$ cat config.mk
export PLATFORM = asap7
export DESIGN_NAME = time_keeper
export DESIGN_NICKNAME = d
export VERILOG_FILES = /design/src/rtl/clock_pkg.sv /design/src/rtl/time_keeper_wrap_counter.sv /design/src/rtl/time_keeper.sv
export SDC_FILE = /design/constraint.sdc
export NUM_CORES = 1
export LEC_CHECK = 0
export BUFFER_PORTS_ARGS = -buffer_cell BUFx4_ASAP7_75t_R
export CELL_PAD_IN_SITES_DETAIL_PLACEMENT = 0
export CELL_PAD_IN_SITES_GLOBAL_PLACEMENT = 1
export CORE_MARGIN = 1
export CORE_UTILIZATION = 49
export CORNER = WC
export CTS_BUF_LIST = BUFx2_ASAP7_75t_R
export DETAILED_ROUTE_END_ITERATION = 8
export HOLD_SLACK_MARGIN = 2.0
export PLACE_DENSITY_LB_ADDON = 0.1
export SYNTH_ARGS = -nofsm -noshare
export SYNTH_HDL_FRONTEND = slang
export SYNTH_SLANG_ARGS = --single-unit
$ cat constraint.sdc
# times in ps, capacitances in fF
create_clock -name clk -period 692 [get_ports clk]
set_input_delay 103.8 -clock clk [delete_from_list [all_inputs] [get_ports clk]]
set_output_delay 103.8 -clock clk [all_outputs]
set_load 1 [all_outputs]
$ cat src/rtl/clock_pkg.sv
// Shared definitions for the HH:MM:SS time-of-day core: mode encodings,
// field limits and a counter-width helper.
package clock_pkg;

  typedef enum logic [1:0] {
    MODE_RUN     = 2'd0,
    MODE_SET_HR  = 2'd1,
    MODE_SET_MIN = 2'd2,
    MODE_SET_SEC = 2'd3
  } mode_t;

  localparam int SEC_MAX = 59;
  localparam int MIN_MAX = 59;

  // Bits needed to hold 0..max_val, never less than one.
  function automatic int cnt_width(input int max_val);
    return (max_val < 1) ? 1 : $clog2(max_val + 1);
  endfunction

endpackage

$ cat src/rtl/time_keeper_wrap_counter.sv
// Registered 0..MAX counter; advances on en, wrap flags the MAX->0 step in the
// same cycle so callers can chain carries combinationally.
module wrap_counter #(
  parameter int MAX = 59,
  parameter int W   = 6
) (
  input  logic         clk,
  input  logic         reset,
  input  logic         en,
  output logic [W-1:0] out,
  output logic         wrap
);

  logic at_max;

  assign at_max = (out == W'(MAX));
  assign wrap   = en && at_max;

  always_ff @(posedge clk) begin
    if (reset) begin
      out <= '0;
    end else if (en) begin
      out <= at_max ? '0 : out + 1'b1;
    end
  end

endmodule

$ cat src/rtl/time_keeper.sv
// Time-of-day core: 1 Hz prescaler, HH:MM:SS counters, two-button set-mode FSM
// and blink of the field being set. Outputs are registered, one edge after a key rises.
module time_keeper
  import clock_pkg::*;
#(
  parameter int CLK_HZ   = 50_000_000,
  parameter int BLINK_HZ = 2,
  parameter int HOUR_MAX = 23
) (
  input  logic       clk,
  input  logic       reset,
  input  logic       key_mode,
  input  logic       key_inc,
  output logic [7:0] num2,
  output logic [7:0] num1,
  output logic [7:0] num0,
  output logic [3:0] blank,
  output logic [1:0] mode
);

  localparam int HALF = CLK_HZ / (2 * BLINK_HZ);
  localparam int PW   = cnt_width(CLK_HZ - 1);
  localparam int BW   = cnt_width(HALF - 1);
  localparam int HW   = cnt_width(HOUR_MAX);
  localparam int MW   = cnt_width(MIN_MAX);
  localparam int SW   = cnt_width(SEC_MAX);

  logic          key_mode_q;
  logic          key_inc_q;
  logic          mode_p;
  logic          inc_p;

  mode_t         state;
  mode_t         state_next;

  logic          run;
  logic          sel_hr;
  logic          sel_min;
  logic          sel_sec;
  logic          inc_acc;
  logic          leave_set;
  logic          blink_restart;

  logic [PW-1:0] presc;
  logic          tick;

  logic [BW-1:0] blink_cnt;
  logic [BW-1:0] blink_cnt_next;
  logic          blink_lit;
  logic          blink_lit_next;
  logic [3:0]    blank_next;
  logic [3:0]    blank_q;

  logic          sec_en;
  logic          min_en;
  logic          hr_en;
  logic          sec_wrap;
  logic          min_wrap;
  logic          hr_wrap;
  logic [SW-1:0] sec_cnt;
  logic [MW-1:0] min_cnt;
  logic [HW-1:0] hr_cnt;

  always_ff @(posedge clk) begin
    if (reset) begin
      key_mode_q <= 1'b0;
      key_inc_q  <= 1'b0;
    end else begin
      key_mode_q <= key_mode;
      key_inc_q  <= key_inc;
    end
  end

  assign mode_p = key_mode & ~key_mode_q;
  assign inc_p  = key_inc & ~key_inc_q;

  always_ff @(posedge clk) begin
    if (reset) begin
      state <= MODE_RUN;
    end else begin
      state <= state_next;
    end
  end

  always_comb begin
    state_next = state;
    if (mode_p) begin
      case (state)
        MODE_RUN:     state_next = MODE_SET_HR;
        MODE_SET_HR:  state_next = MODE_SET_MIN;
        MODE_SET_MIN: state_next = MODE_SET_SEC;
        default:      state_next = MODE_RUN;
      endcase
    end
  end

  // A mode pulse wins over an inc pulse landing on the same edge.
  always_comb begin
    run           = (state == MODE_RUN);
    sel_hr        = (state == MODE_SET_HR);
    sel_min       = (state == MODE_SET_MIN);
    sel_sec       = (state == MODE_SET_SEC);
    inc_acc       = inc_p && !mode_p && !run;
    leave_set     = mode_p && sel_sec;
    blink_restart = mode_p || inc_acc;
    blank_next    = 4'b1111;
    case (state_next)
      MODE_SET_HR:  blank_next[3] = blink_lit_next;
      MODE_SET_MIN: blank_next[2] = blink_lit_next;
      MODE_SET_SEC: blank_next[1] = blink_lit_next;
      default:      blank_next    = 4'b1111;
    endcase
  end

  assign tick = (presc == PW'(CLK_HZ - 1));

  // Clearing on the way back to RUN makes the first second after setting a full one.
  always_ff @(posedge clk) begin
    if (reset || leave_set || tick) begin
      presc <= '0;
    end else begin
      presc <= presc + 1'b1;
    end
  end

  always_comb begin
    blink_cnt_next = blink_cnt + 1'b1;
    blink_lit_next = blink_lit;
    if (state_next == MODE_RUN || blink_restart) begin
      blink_cnt_next = '0;
      blink_lit_next = 1'b1;
    end else if (blink_cnt == BW'(HALF - 1)) begin
      blink_cnt_next = '0;
      blink_lit_next = ~blink_lit;
    end
  end

  always_ff @(posedge clk) begin
    if (reset) begin
      blink_cnt <= '0;
      blink_lit <= 1'b1;
      blank_q   <= 4'b1111;
    end else begin
      blink_cnt <= blink_cnt_next;
      blink_lit <= blink_lit_next;
      blank_q   <= blank_next;
    end
  end

  // Carries only ripple in RUN; in a set state each field wraps on its own.
  assign sec_en = (run && tick)     || (sel_sec && inc_acc);
  assign min_en = (run && sec_wrap) || (sel_min && inc_acc);
  assign hr_en  = (run && min_wrap) || (sel_hr && inc_acc);

  wrap_counter #(.MAX(SEC_MAX), .W(SW)) u_sec (
    .clk   (clk),
    .reset (reset),
    .en    (sec_en),
    .out   (sec_cnt),
    .wrap  (sec_wrap)
  );

  wrap_counter #(.MAX(MIN_MAX), .W(MW)) u_min (
    .clk   (clk),
    .reset (reset),
    .en    (min_en),
    .out   (min_cnt),
    .wrap  (min_wrap)
  );

  wrap_counter #(.MAX(HOUR_MAX), .W(HW)) u_hr (
    .clk   (clk),
    .reset (reset),
    .en    (hr_en),
    .out   (hr_cnt),
    .wrap  (hr_wrap)
  );

  assign num2  = 8'(hr_cnt);
  assign num1  = 8'(min_cnt);
  assign num0  = 8'(sec_cnt);
  assign blank = blank_q;
  assign mode  = state;

endmodule

==> metrics.csv, run 1 <==
metric;value;unit
grt_pass1_vias;2995;
drtAntennaViolNets;0;
p_total;0.160;mW
root_buffer;BUFx2;
swShare;0.251;
synth-seq-area-share;0.437;
pre_cts_slack;96.6;ps
syn-instance-count;382;
startpoint;blink_cnt[0]$_SDFF_PP0_;
critPathRequiredTime;769;ps
synth_top_area_frac;0.437;
combPwrFrac;0.051;
clk_pin_slew;57;ps
relSlewSlack;0.254;
critical_path_class;flop to flop;
drtPass1Iterations;3;
cts_max_path_buffers;2;
yosys_warnings;1;
viasPerCell;6.60;
tightestPinTransition;239;ps
globalplace.congestion;0.515;
synth_area_leaders;DFFHQNx1, AND3x1, NAND2x1;
htree_levels;3;
drt-initial-drc-count;55;
die_w;12.1;microns
rows;37;
hold_buffers;0;
synth_area_leader_cell;DFFHQNx1;
num_antenna_cells;0;
syn_avg_cell_area;0.131;sq um
path_max_fanout;9;
wl_per_cell;1.61;microns
regArea;21.9;sq um
endpoint;blink_cnt[19]$_SDFF_PP0_;
grt_max_degree;24;
die_h;12.1;microns
cts.sinks;75;
multi_input_comb_area;24.5;sq um
cts_setup_buffers;0;
leakage;692;nW
status;finished clean;
port_buffers;25;
clockPowerShare;0.305;
hold_viol;0;
hpwl;552;microns
p_switching;0.0401;mW
regToRegEndpoint;blink_cnt[19]$_SDFF_PP0_;
io_pins;34;
rrSetupSlack;87;ps
fill_cells;527;
maxCapViolCount;0;
start_util;0.499;
overflow;0;
fin_crit_sh;0.874;
r2r-start;blink_cnt[0]$_SDFF_PP0_;
drcViolationCount;0;
whs;24.1;ps
startpoint_type;flop;
synth.cell_area;50.0;sq um
period_needed;605;ps
fin_nets;400;
hold_class;primary input to flop;
p_per_area;2950;mW/mm^2
rsz0062_at_grt;false;
place_inst;459;
arrival;682;ps
synth_cell_types;25;
drive_above_1_share;0.262;
ys_ff_latch;75;
final_max_slew_viol_count;0;
fin_area;54.0;sq um
max_freq;1650;MHz
clk_latency;99;ps
grt_pass1_wl;1280;microns
post_cts_resized;0;
cts_buffers;9;
totalWireLength;763;microns
seq_power_share;0.644;
vias;3135;
postPlaceCellArea;52.9;sq um
setup_viol;0;
p_int;0.119;mW
tritoncts;built;
die-area;146;sq um
core_area;100;sq um
irDropWorstVdd;0.962;mV
fin_util;0.538;
crit_path_end_kind;flop;
worstRegToRegCells;6;
area_growth;7.93;%
fin_cells;475;
tns;0;ps
setup_ws;87.3;ps
track_usage;0.0653;
skew;10.3;ps
==> registers in the layout (all words and copies together), names as in the netlist, 2 cells and up <==
register and count:
u_min.out 6, blank 3, u_hr.out 5, u_sec.out 6, blink_cnt 24, presc 26, mode 2
==> worst min-delay path by stage <==
stage,cells past startpoint,startpoint,end
after floorplan,2,presc[4]$_SDFF_PP0_,presc[4]$_SDFF_PP0_
after global placement,2,u_hr.out[3]$_SDFFE_PP0P_,u_hr.out[4]$_SDFFE_PP0P_
after detailed placement,2,presc[4]$_SDFF_PP0_,presc[4]$_SDFF_PP0_
after CTS,2,reset,u_hr.out[3]$_SDFFE_PP0P_
after global routing,2,reset,u_hr.out[3]$_SDFFE_PP0P_
final,2,reset,u_hr.out[3]$_SDFFE_PP0P_
==> cells in the mapped netlist, drive strengths merged <==
library cell and number:
AND2 15, OR4 21, OR3 26, XNOR2 7
AND4 5, BUF 28, OR2 18, OA31 1
TIEHI 1, OAI21 22, AND3 44, TIELO 1
XOR2 6, AO31 1, INV 32, NAND2 33
AOI21 4, OA21 8, OA211 8, NOR2 8
AO21 5, OR5 13, DFFHQN 75
==> worst max-delay path, cell delays in order (launching register included) <==
cell and delay (ps):
DFFHQNx1 112, OR5x1 97, OR5x1 113, OR5x1 121
OR2x2 61, XOR2x2 51, AND2x2 28
==> metal layers <==
layer / vias to the layer above / routed length, microns / global-route usage
M1: 1327 / - / -
M2: 1694 / 340 / 0.149
M3: 78 / 358 / 0.121
M4: 36 / 30 / 0.0170
M5: 0 / 33 / 0.0344
M6: 0 / 0 / 0
M7: - / 0 / 0
==> cell families after synthesis <==
| group | count (synthesis) | synth area share |
|---|---|---|
| AOI/OAI and AO/OA | 49 | 0.113 |
| xor gates and xnor gates | 13 | 0.0417 |
| buffers and inverters | 60 | 0.0708 |
| DFF | 75 | 0.437 |
| other | 2 | 0.00175 |
| and+or+nand+nor | 183 | 0.335 |
==> placed cells by master, fill, tap and decap left out, types with 10 or more instances in the layout <==
cell type  netlist  layout
AND2x2          15      15
AND3x1          44      44
BUFx2           25      10
BUFx4            0      25
DFFHQNx1        75      75
INVx1           32      32
NAND2x1         33      33
OAI21x1         22      22
OR2x2           18      18
OR3x1           26      26
OR4x1           21      21
OR5x1           13      13
==> power by group through the flow <==
stage | Clock, mW | Sequential [mW] | Combinational (mW)
floorplan | 0 | 0.107 | 0.00763
global placement | 0 | 0.107 | 0.00818
detailed placement | 0 | 0.107 | 0.00817
CTS | 0.0497 | 0.103 | 0.00822
global route | 0.0529 | 0.103 | 0.00866
finish | 0.0486 | 0.103 | 0.00818
==> area by class of cell <==
cell class | instances | area share
multi-input combinational | 245 | 0.454
sequential | 75 | 0.405
timing repair buffer | 25 | 0.0473
tap | 74 | 0.0400
inverter | 32 | 0.0259
clock buffer | 10 | 0.0135
clock inverter | 6 | 0.00756
tie | 8 | 0.00648
(Power assumes the default switching activity.)
==> run 2, diff against run 1 <==
==> constraint.sdc (replaced) <==
# times in ps, capacitances in fF
create_clock -name clk -period 692 [get_ports clk]
set_input_delay 138.4 -clock clk [delete_from_list [all_inputs] [get_ports clk]]
set_output_delay 138.4 -clock clk [all_outputs]
set_load 1 [all_outputs]
==> metrics.csv, run 2 (synthesized netlist as in run 1, its figures left out) <==
metric;value;unit;change
fin_nets;401;;was 400
grt_max_degree;24;;unchanged
largest_register_ffs;26;;unchanged
irDropWorstVdd;1.06;mV;was 0.962 mV
worstRegToRegCells;6;;unchanged
hold_buffers;0;;unchanged
startpoint;blink_cnt[3]$_SDFF_PP0_;;was blink_cnt[0]$_SDFF_PP0_
routedLengthm2;334;microns;was 340 microns
clockPowerShare;0.303;;was 0.305
routed-wl-m4;37;microns;was 30 microns
start_util;0.499;;unchanged
die-area;146;sq um;unchanged
r2r-start;blink_cnt[3]$_SDFF_PP0_;;was blink_cnt[0]$_SDFF_PP0_
p_switching;0.0398;mW;was 0.0401 mW
post_cts_resized;0;;unchanged
io_pins;34;;unchanged
startpoint_type;flop;;unchanged
top_register;presc;;unchanged
drcViolationCount;0;;unchanged
drt-initial-drc-count;50;;was 55
endpoint;blink_cnt[19]$_SDFF_PP0_;;unchanged
critical_path_class;flop to flop;;unchanged
grt_pass1_wl;1290;microns;was 1280 microns
arrival;685;ps;was 682 ps
die_w;12.1;microns;unchanged
top_regs;presc x26, blink_cnt x24;;unchanged
totalWireLength;769;microns;was 763 microns
rows;37;;unchanged
max_freq;1640;MHz;was 1650 MHz
drtPass1Iterations;2;;was 3
period_needed;610;ps;was 605 ps
drtAntennaViolNets;0;;unchanged
track_usage;0.0662;;was 0.0653
viasPerCell;6.59;;was 6.60
cts_setup_buffers;0;;unchanged
cpMostUsedCell;OR5x1;;unchanged
seq_power_share;0.646;;was 0.644
combPwrFrac;0.052;;was 0.051
cts.sinks;75;;unchanged
cp.depth;6;;unchanged
path_max_fanout;9;;unchanged
hold_viol;0;;unchanged
hold_class;primary input to flop;;unchanged
port_buffers;25;;unchanged
crit_chain;OR5x1 > OR5x1 > OR5x1 > OR2x2 > XOR2x2 > AND2x2;;unchanged
num_antenna_cells;0;;unchanged
wl_per_cell;1.62;microns;was 1.61 microns
swShare;0.250;;was 0.251
worst_path_largest_cell_delay;121;ps;about the same
root_buffer;BUFx2;;unchanged
rrSetupSlack;82;ps;was 87 ps
final_common_cell;DFFHQNx1;;unchanged
crit_path_end_kind;flop;;unchanged
die_h;12.1;microns;unchanged
path_buf_inv;0;;unchanged
cp_top_family;simple AND/OR/NAND/NOR gates;;unchanged
critPathRequiredTime;766;ps;was 769 ps
area_growth;8.04;%;was 7.93%
final_cell_mix;DFFHQNx1, AND3x1, NAND2x1;;unchanged
regToRegEndpoint;blink_cnt[19]$_SDFF_PP0_;;unchanged
leakage;692;nW;about the same
overflow;0;;unchanged
fin_area;54.0;sq um;about the same
maxCapViolCount;0;;unchanged
skew;9.92;ps;was 10.3 ps
cts_max_path_buffers;2;;unchanged
clk_latency;99;ps;about the same
p_int;0.119;mW;about the same
wl_m3;363;microns;was 358 microns
tritoncts;built;;unchanged
grt_pass1_vias;2962;;was 2995
rsz0062_at_grt;false;;unchanged
globalplace.congestion;0.519;;was 0.515
final_max_slew_viol_count;0;;unchanged
setup_ws;81.8;ps;was 87.3 ps
postPlaceCellArea;52.9;sq um;about the same
core_area;100;sq um;unchanged
cts_buffers;9;;unchanged
clk_pin_slew;58;ps;was 57 ps
hpwl;555;microns;was 552 microns
tns;0;ps;unchanged
vias;3135;;unchanged
tightestPinTransition;238;ps;was 239 ps
relSlewSlack;0.256;;was 0.254
setup_viol;0;;unchanged
status;finished clean;;unchanged
htree_levels;3;;unchanged
fin_crit_sh;0.882;;was 0.874
drive_above_1_share;0.264;;was 0.262
crit_slowest_cell;OR5x1;;unchanged
p_total;0.159;mW;was 0.160 mW
pre_cts_slack;97.0;ps;was 96.6 ps
p_per_area;2940;mW/mm^2;was 2950 mW/mm^2
whs;57.6;ps;was 24.1 ps
## run 2: cell types whose count changed in the layout (fill, tap and decap cells not counted), sizes merged
cell / previous run / this run
BUF: 35 / 36
## run 2: how the worst min path moves through the flow
| stage | from | end | slack (ps) | depth (start not counted) |
|---|---|---|---|---|
| 5_1_grt | reset | u_hr.out[3]$_SDFFE_PP0P_ | 45 | 2 |
| 6_report | reset | u_hr.out[3]$_SDFFE_PP0P_ | 58 | 2 |
| 3_3_place_gp | u_hr.out[3]$_SDFFE_PP0P_ | u_hr.out[4]$_SDFFE_PP0P_ | 97 | 2 |
| 2_1_floorplan | presc[4]$_SDFF_PP0_ | presc[4]$_SDFF_PP0_ | 93 | 2 |
| 3_5_place_dp | u_hr.out[3]$_SDFFE_PP0P_ | u_hr.out[4]$_SDFFE_PP0P_ | 97 | 2 |
| 4_1_cts | reset | u_hr.out[3]$_SDFFE_PP0P_ | 53 | 2 |
## run 2: routing by layer
layer / up-vias / GRT usage / share of wire
M2: 1666 / 0.149 / 0.43
M1: 1329 / - / -
M5: 0 / 0.0324 / 0.043
M6: 0 / 0 / 0
M7: - / 0 / 0
M3: 102 / 0.125 / 0.47
M4: 38 / 0.0189 / 0.048
## run 2: cell type report
type                            instances  area [sq um]
Tap cell                               74          2.16
Fill cell                             545          46.3
Multi-Input combinational cell        245          24.5
Sequential cell                        75          21.9
Clock inverter                          6         0.394
Clock buffer                           10         0.729
Inverter                               32          1.40
Tie cell                                8         0.350
Timing Repair Buffer                   26          2.62
## run 2: power by group through the flow
stage,Clock (mW),Combinational (mW),Sequential (mW)
final,0.0481,0.00823,0.103
after global routing,0.0527,0.00869,0.103
after CTS,0.0496,0.00826,0.103
after detailed placement,0,0.00824,0.107
after global placement,0,0.00825,0.107
after floorplan,0,0.00763,0.107
## run 2: per-stage QoR
| stage | utilization | std cells |
|---|---|---|
| finish | 0.539 | 476 |
| global placement | 0.527 | 460 |
| CTS | 0.539 | 476 |
| global route | 0.539 | 476 |
| detailed placement | 0.527 | 460 |
| floorplan | - | 388 |
==> run 3, diff against run 2 <==
--- a/config.mk
+++ b/config.mk
@@ -12,9 +12,12 @@
 export CORE_UTILIZATION = 49
 export CORNER = WC
 export CTS_BUF_LIST = BUFx2_ASAP7_75t_R
+export CTS_CLUSTER_SIZE = 12
 export DETAILED_ROUTE_END_ITERATION = 8
+export GPL_TIMING_DRIVEN = 0
 export HOLD_SLACK_MARGIN = 2.0
 export PLACE_DENSITY_LB_ADDON = 0.1
+export RECOVER_POWER = 50
 export SYNTH_ARGS = -nofsm -noshare
 export SYNTH_HDL_FRONTEND = slang
 export SYNTH_SLANG_ARGS = --single-unit
==> metrics.csv, run 3 (synthesized netlist as in run 1, its figures left out) <==
metric;value;unit;change
grt_pass1_wl;1330;microns;was 1290 microns
relSlewSlack;0.709;;was 0.256
arrival;706;ps;was 685 ps
irDropWorstVdd;1.12;mV;was 1.06 mV
startpoint_type;flop;;unchanged
drtPass1Iterations;2;;unchanged
vias;3230;;was 3135
drcViolationCount;0;;unchanged
combPwrFrac;0.059;;was 0.052
whs_endpoint;u_hr.out[4]$_SDFFE_PP0P_;;was u_hr.out[3]$_SDFFE_PP0P_
num_antenna_cells;0;;unchanged
rsz0062_at_grt;false;;unchanged
rows;37;;unchanged
area_growth;11.9;%;was 8.04%
cts_max_path_buffers;2;;unchanged
die-area;146;sq um;unchanged
start_util;0.499;;unchanged
core_area;100;sq um;unchanged
period_needed;624;ps;was 610 ps
totalWireLength;761;microns;was 769 microns
p_switching;0.0406;mW;was 0.0398 mW
tns;0;ps;unchanged
hpwl;570;microns;was 555 microns
viasPerCell;6.43;;was 6.59
max_freq;1600;MHz;was 1640 MHz
cts_setup_buffers;0;;unchanged
crit_chain;OR5x1 > OR5x1 > BUFx2 > OR5x1 > BUFx3 > OR4x1 > NAND2x1 > OA211x2 > BUFx6f;;was OR5x1 > OR5x1 > OR5x1 > OR2x2 > XOR2x2 > AND2x2
tightestPinTransition;93.1;ps;was 238 ps
pre_cts_slack;78.9;ps;was 97.0 ps
p_total;0.160;mW;was 0.159 mW
globalplace.congestion;0.510;;was 0.519
swShare;0.253;;was 0.250
routed-wl-m4;26;microns;was 37 microns
post_cts_resized;0;;unchanged
clk_pin_slew;56;ps;was 58 ps
path_max_fanout;9;;unchanged
hold_buffers;0;;unchanged
htree_levels;3;;unchanged
drt-initial-drc-count;56;;was 50
largest_register_ffs;26;;unchanged
clockPowerShare;0.300;;was 0.303
die_h;12.1;microns;unchanged
r2r-start;blink_cnt[0]$_SDFF_PP0_;;was blink_cnt[3]$_SDFF_PP0_
place_inst;486;;was 460
min_delay_path_depth;2;;unchanged
grt_pass1_vias;3126;;was 2962
cpMostUsedCell;OR5x1;;unchanged
p_int;0.119;mW;about the same
setup_viol;0;;unchanged
setup_ws;67.6;ps;was 81.8 ps
fin_area;56.0;sq um;was 54.0 sq um
hold_class;primary input to flop;;unchanged
status;finished clean;;unchanged
clk_latency;98;ps;was 99 ps
port_buffers;24;;was 25
root_buffer;BUFx2;;unchanged
wl_m3;357;microns;was 363 microns
fin_nets;427;;was 401
routedLengthm2;345;microns;was 334 microns
overflow;0;;unchanged
top_regs;presc x26, blink_cnt x24;;unchanged
tritoncts;built;;unchanged
worst_path_largest_cell_delay;113;ps;was 121 ps
critPathRequiredTime;773;ps;was 766 ps
track_usage;0.0671;;was 0.0662
fin_crit_sh;0.902;;was 0.882
leakage;747;nW;was 692 nW
die_w;12.1;microns;unchanged
cts.sinks;75;;unchanged
worstRegToRegCells;9;;was 6
grt_max_degree;13;;was 24
seq_power_share;0.641;;was 0.646
rrSetupSlack;68;ps;was 82 ps
final_common_cell;DFFHQNx1;;unchanged
io_pins;34;;unchanged
wl_per_cell;1.52;microns;was 1.62 microns
worstHoldStart;reset;;unchanged
postPlaceCellArea;54.9;sq um;was 52.9 sq um
whs;59.7;ps;was 57.6 ps
crit_path_end_kind;flop;;unchanged
crit_slowest_cell;DFFHQNx1;;was OR5x1
top_register;presc;;unchanged
regToRegEndpoint;blink_cnt[21]$_SDFF_PP0_;;was blink_cnt[19]$_SDFF_PP0_
final_max_slew_viol_count;0;;unchanged
drive_above_1_share;0.308;;was 0.264
fin_cells;502;;was 476
drtAntennaViolNets;0;;unchanged
startpoint;blink_cnt[0]$_SDFF_PP0_;;was blink_cnt[3]$_SDFF_PP0_
hold_viol;0;;unchanged
skew;9.78;ps;was 9.92 ps
final_cell_mix;DFFHQNx1, AND3x1, BUFx2;;was DFFHQNx1, AND3x1, NAND2x1
critical_path_class;flop to flop;;unchanged
maxCapViolCount;0;;unchanged
fin_util;0.558;;was 0.539
p_per_area;2860;mW/mm^2;was 2940 mW/mm^2
cts_buffers;9;;unchanged
[run 3: worst max-delay path by stage]
stage	slack, ps	to
after floorplan	103	blink_cnt[21]$_SDFF_PP0_
after global placement	79	blink_cnt[21]$_SDFF_PP0_
after detailed placement	79	blink_cnt[21]$_SDFF_PP0_
after CTS	70	blink_cnt[21]$_SDFF_PP0_
after global routing	43	blink_cnt[21]$_SDFF_PP0_
final	68	blink_cnt[21]$_SDFF_PP0_
[run 3: power groups by stage]
stage / registers (mW) / logic (mW) / clock network, mW
2_1_floorplan: 0.107 / 0.00763 / 0
3_3_place_gp: 0.107 / 0.00934 / 0
3_5_place_dp: 0.107 / 0.00940 / 0
4_1_cts: 0.103 / 0.00942 / 0.0491
5_1_grt: 0.103 / 0.00995 / 0.0525
6_report: 0.103 / 0.00941 / 0.0481
[run 3: worst max-delay path: cells and delay by family, from the launching register on]
family,cells,cell delay [ps]
flops,1,113
simple gates,5,340
buf+inv,3,111
compound gates,1,43
[run 3: layer usage]
layer / track usage / share of wire / up-vias
M4: 0.0173 / 0.034 / 36
M3: 0.125 / 0.47 / 84
M7: 0 / 0 / -
M5: 0.0327 / 0.042 / 0
M2: 0.155 / 0.45 / 1729
M1: - / - / 1381
M6: 0 / 0 / 0
[run 3: final cells by class]
class | count | area [sq um]
inverters | 32 | 1.40
plain buffers | 28 | 2.13
multi-input cells | 245 | 24.5
well taps | 74 | 2.16
flip-flops and latches | 75 | 21.9
clock buffers | 9 | 0.656
fillers | 571 | 44.3
repair buffers | 24 | 2.45
clock inverters | 7 | 0.467
tie cells | 8 | 0.350
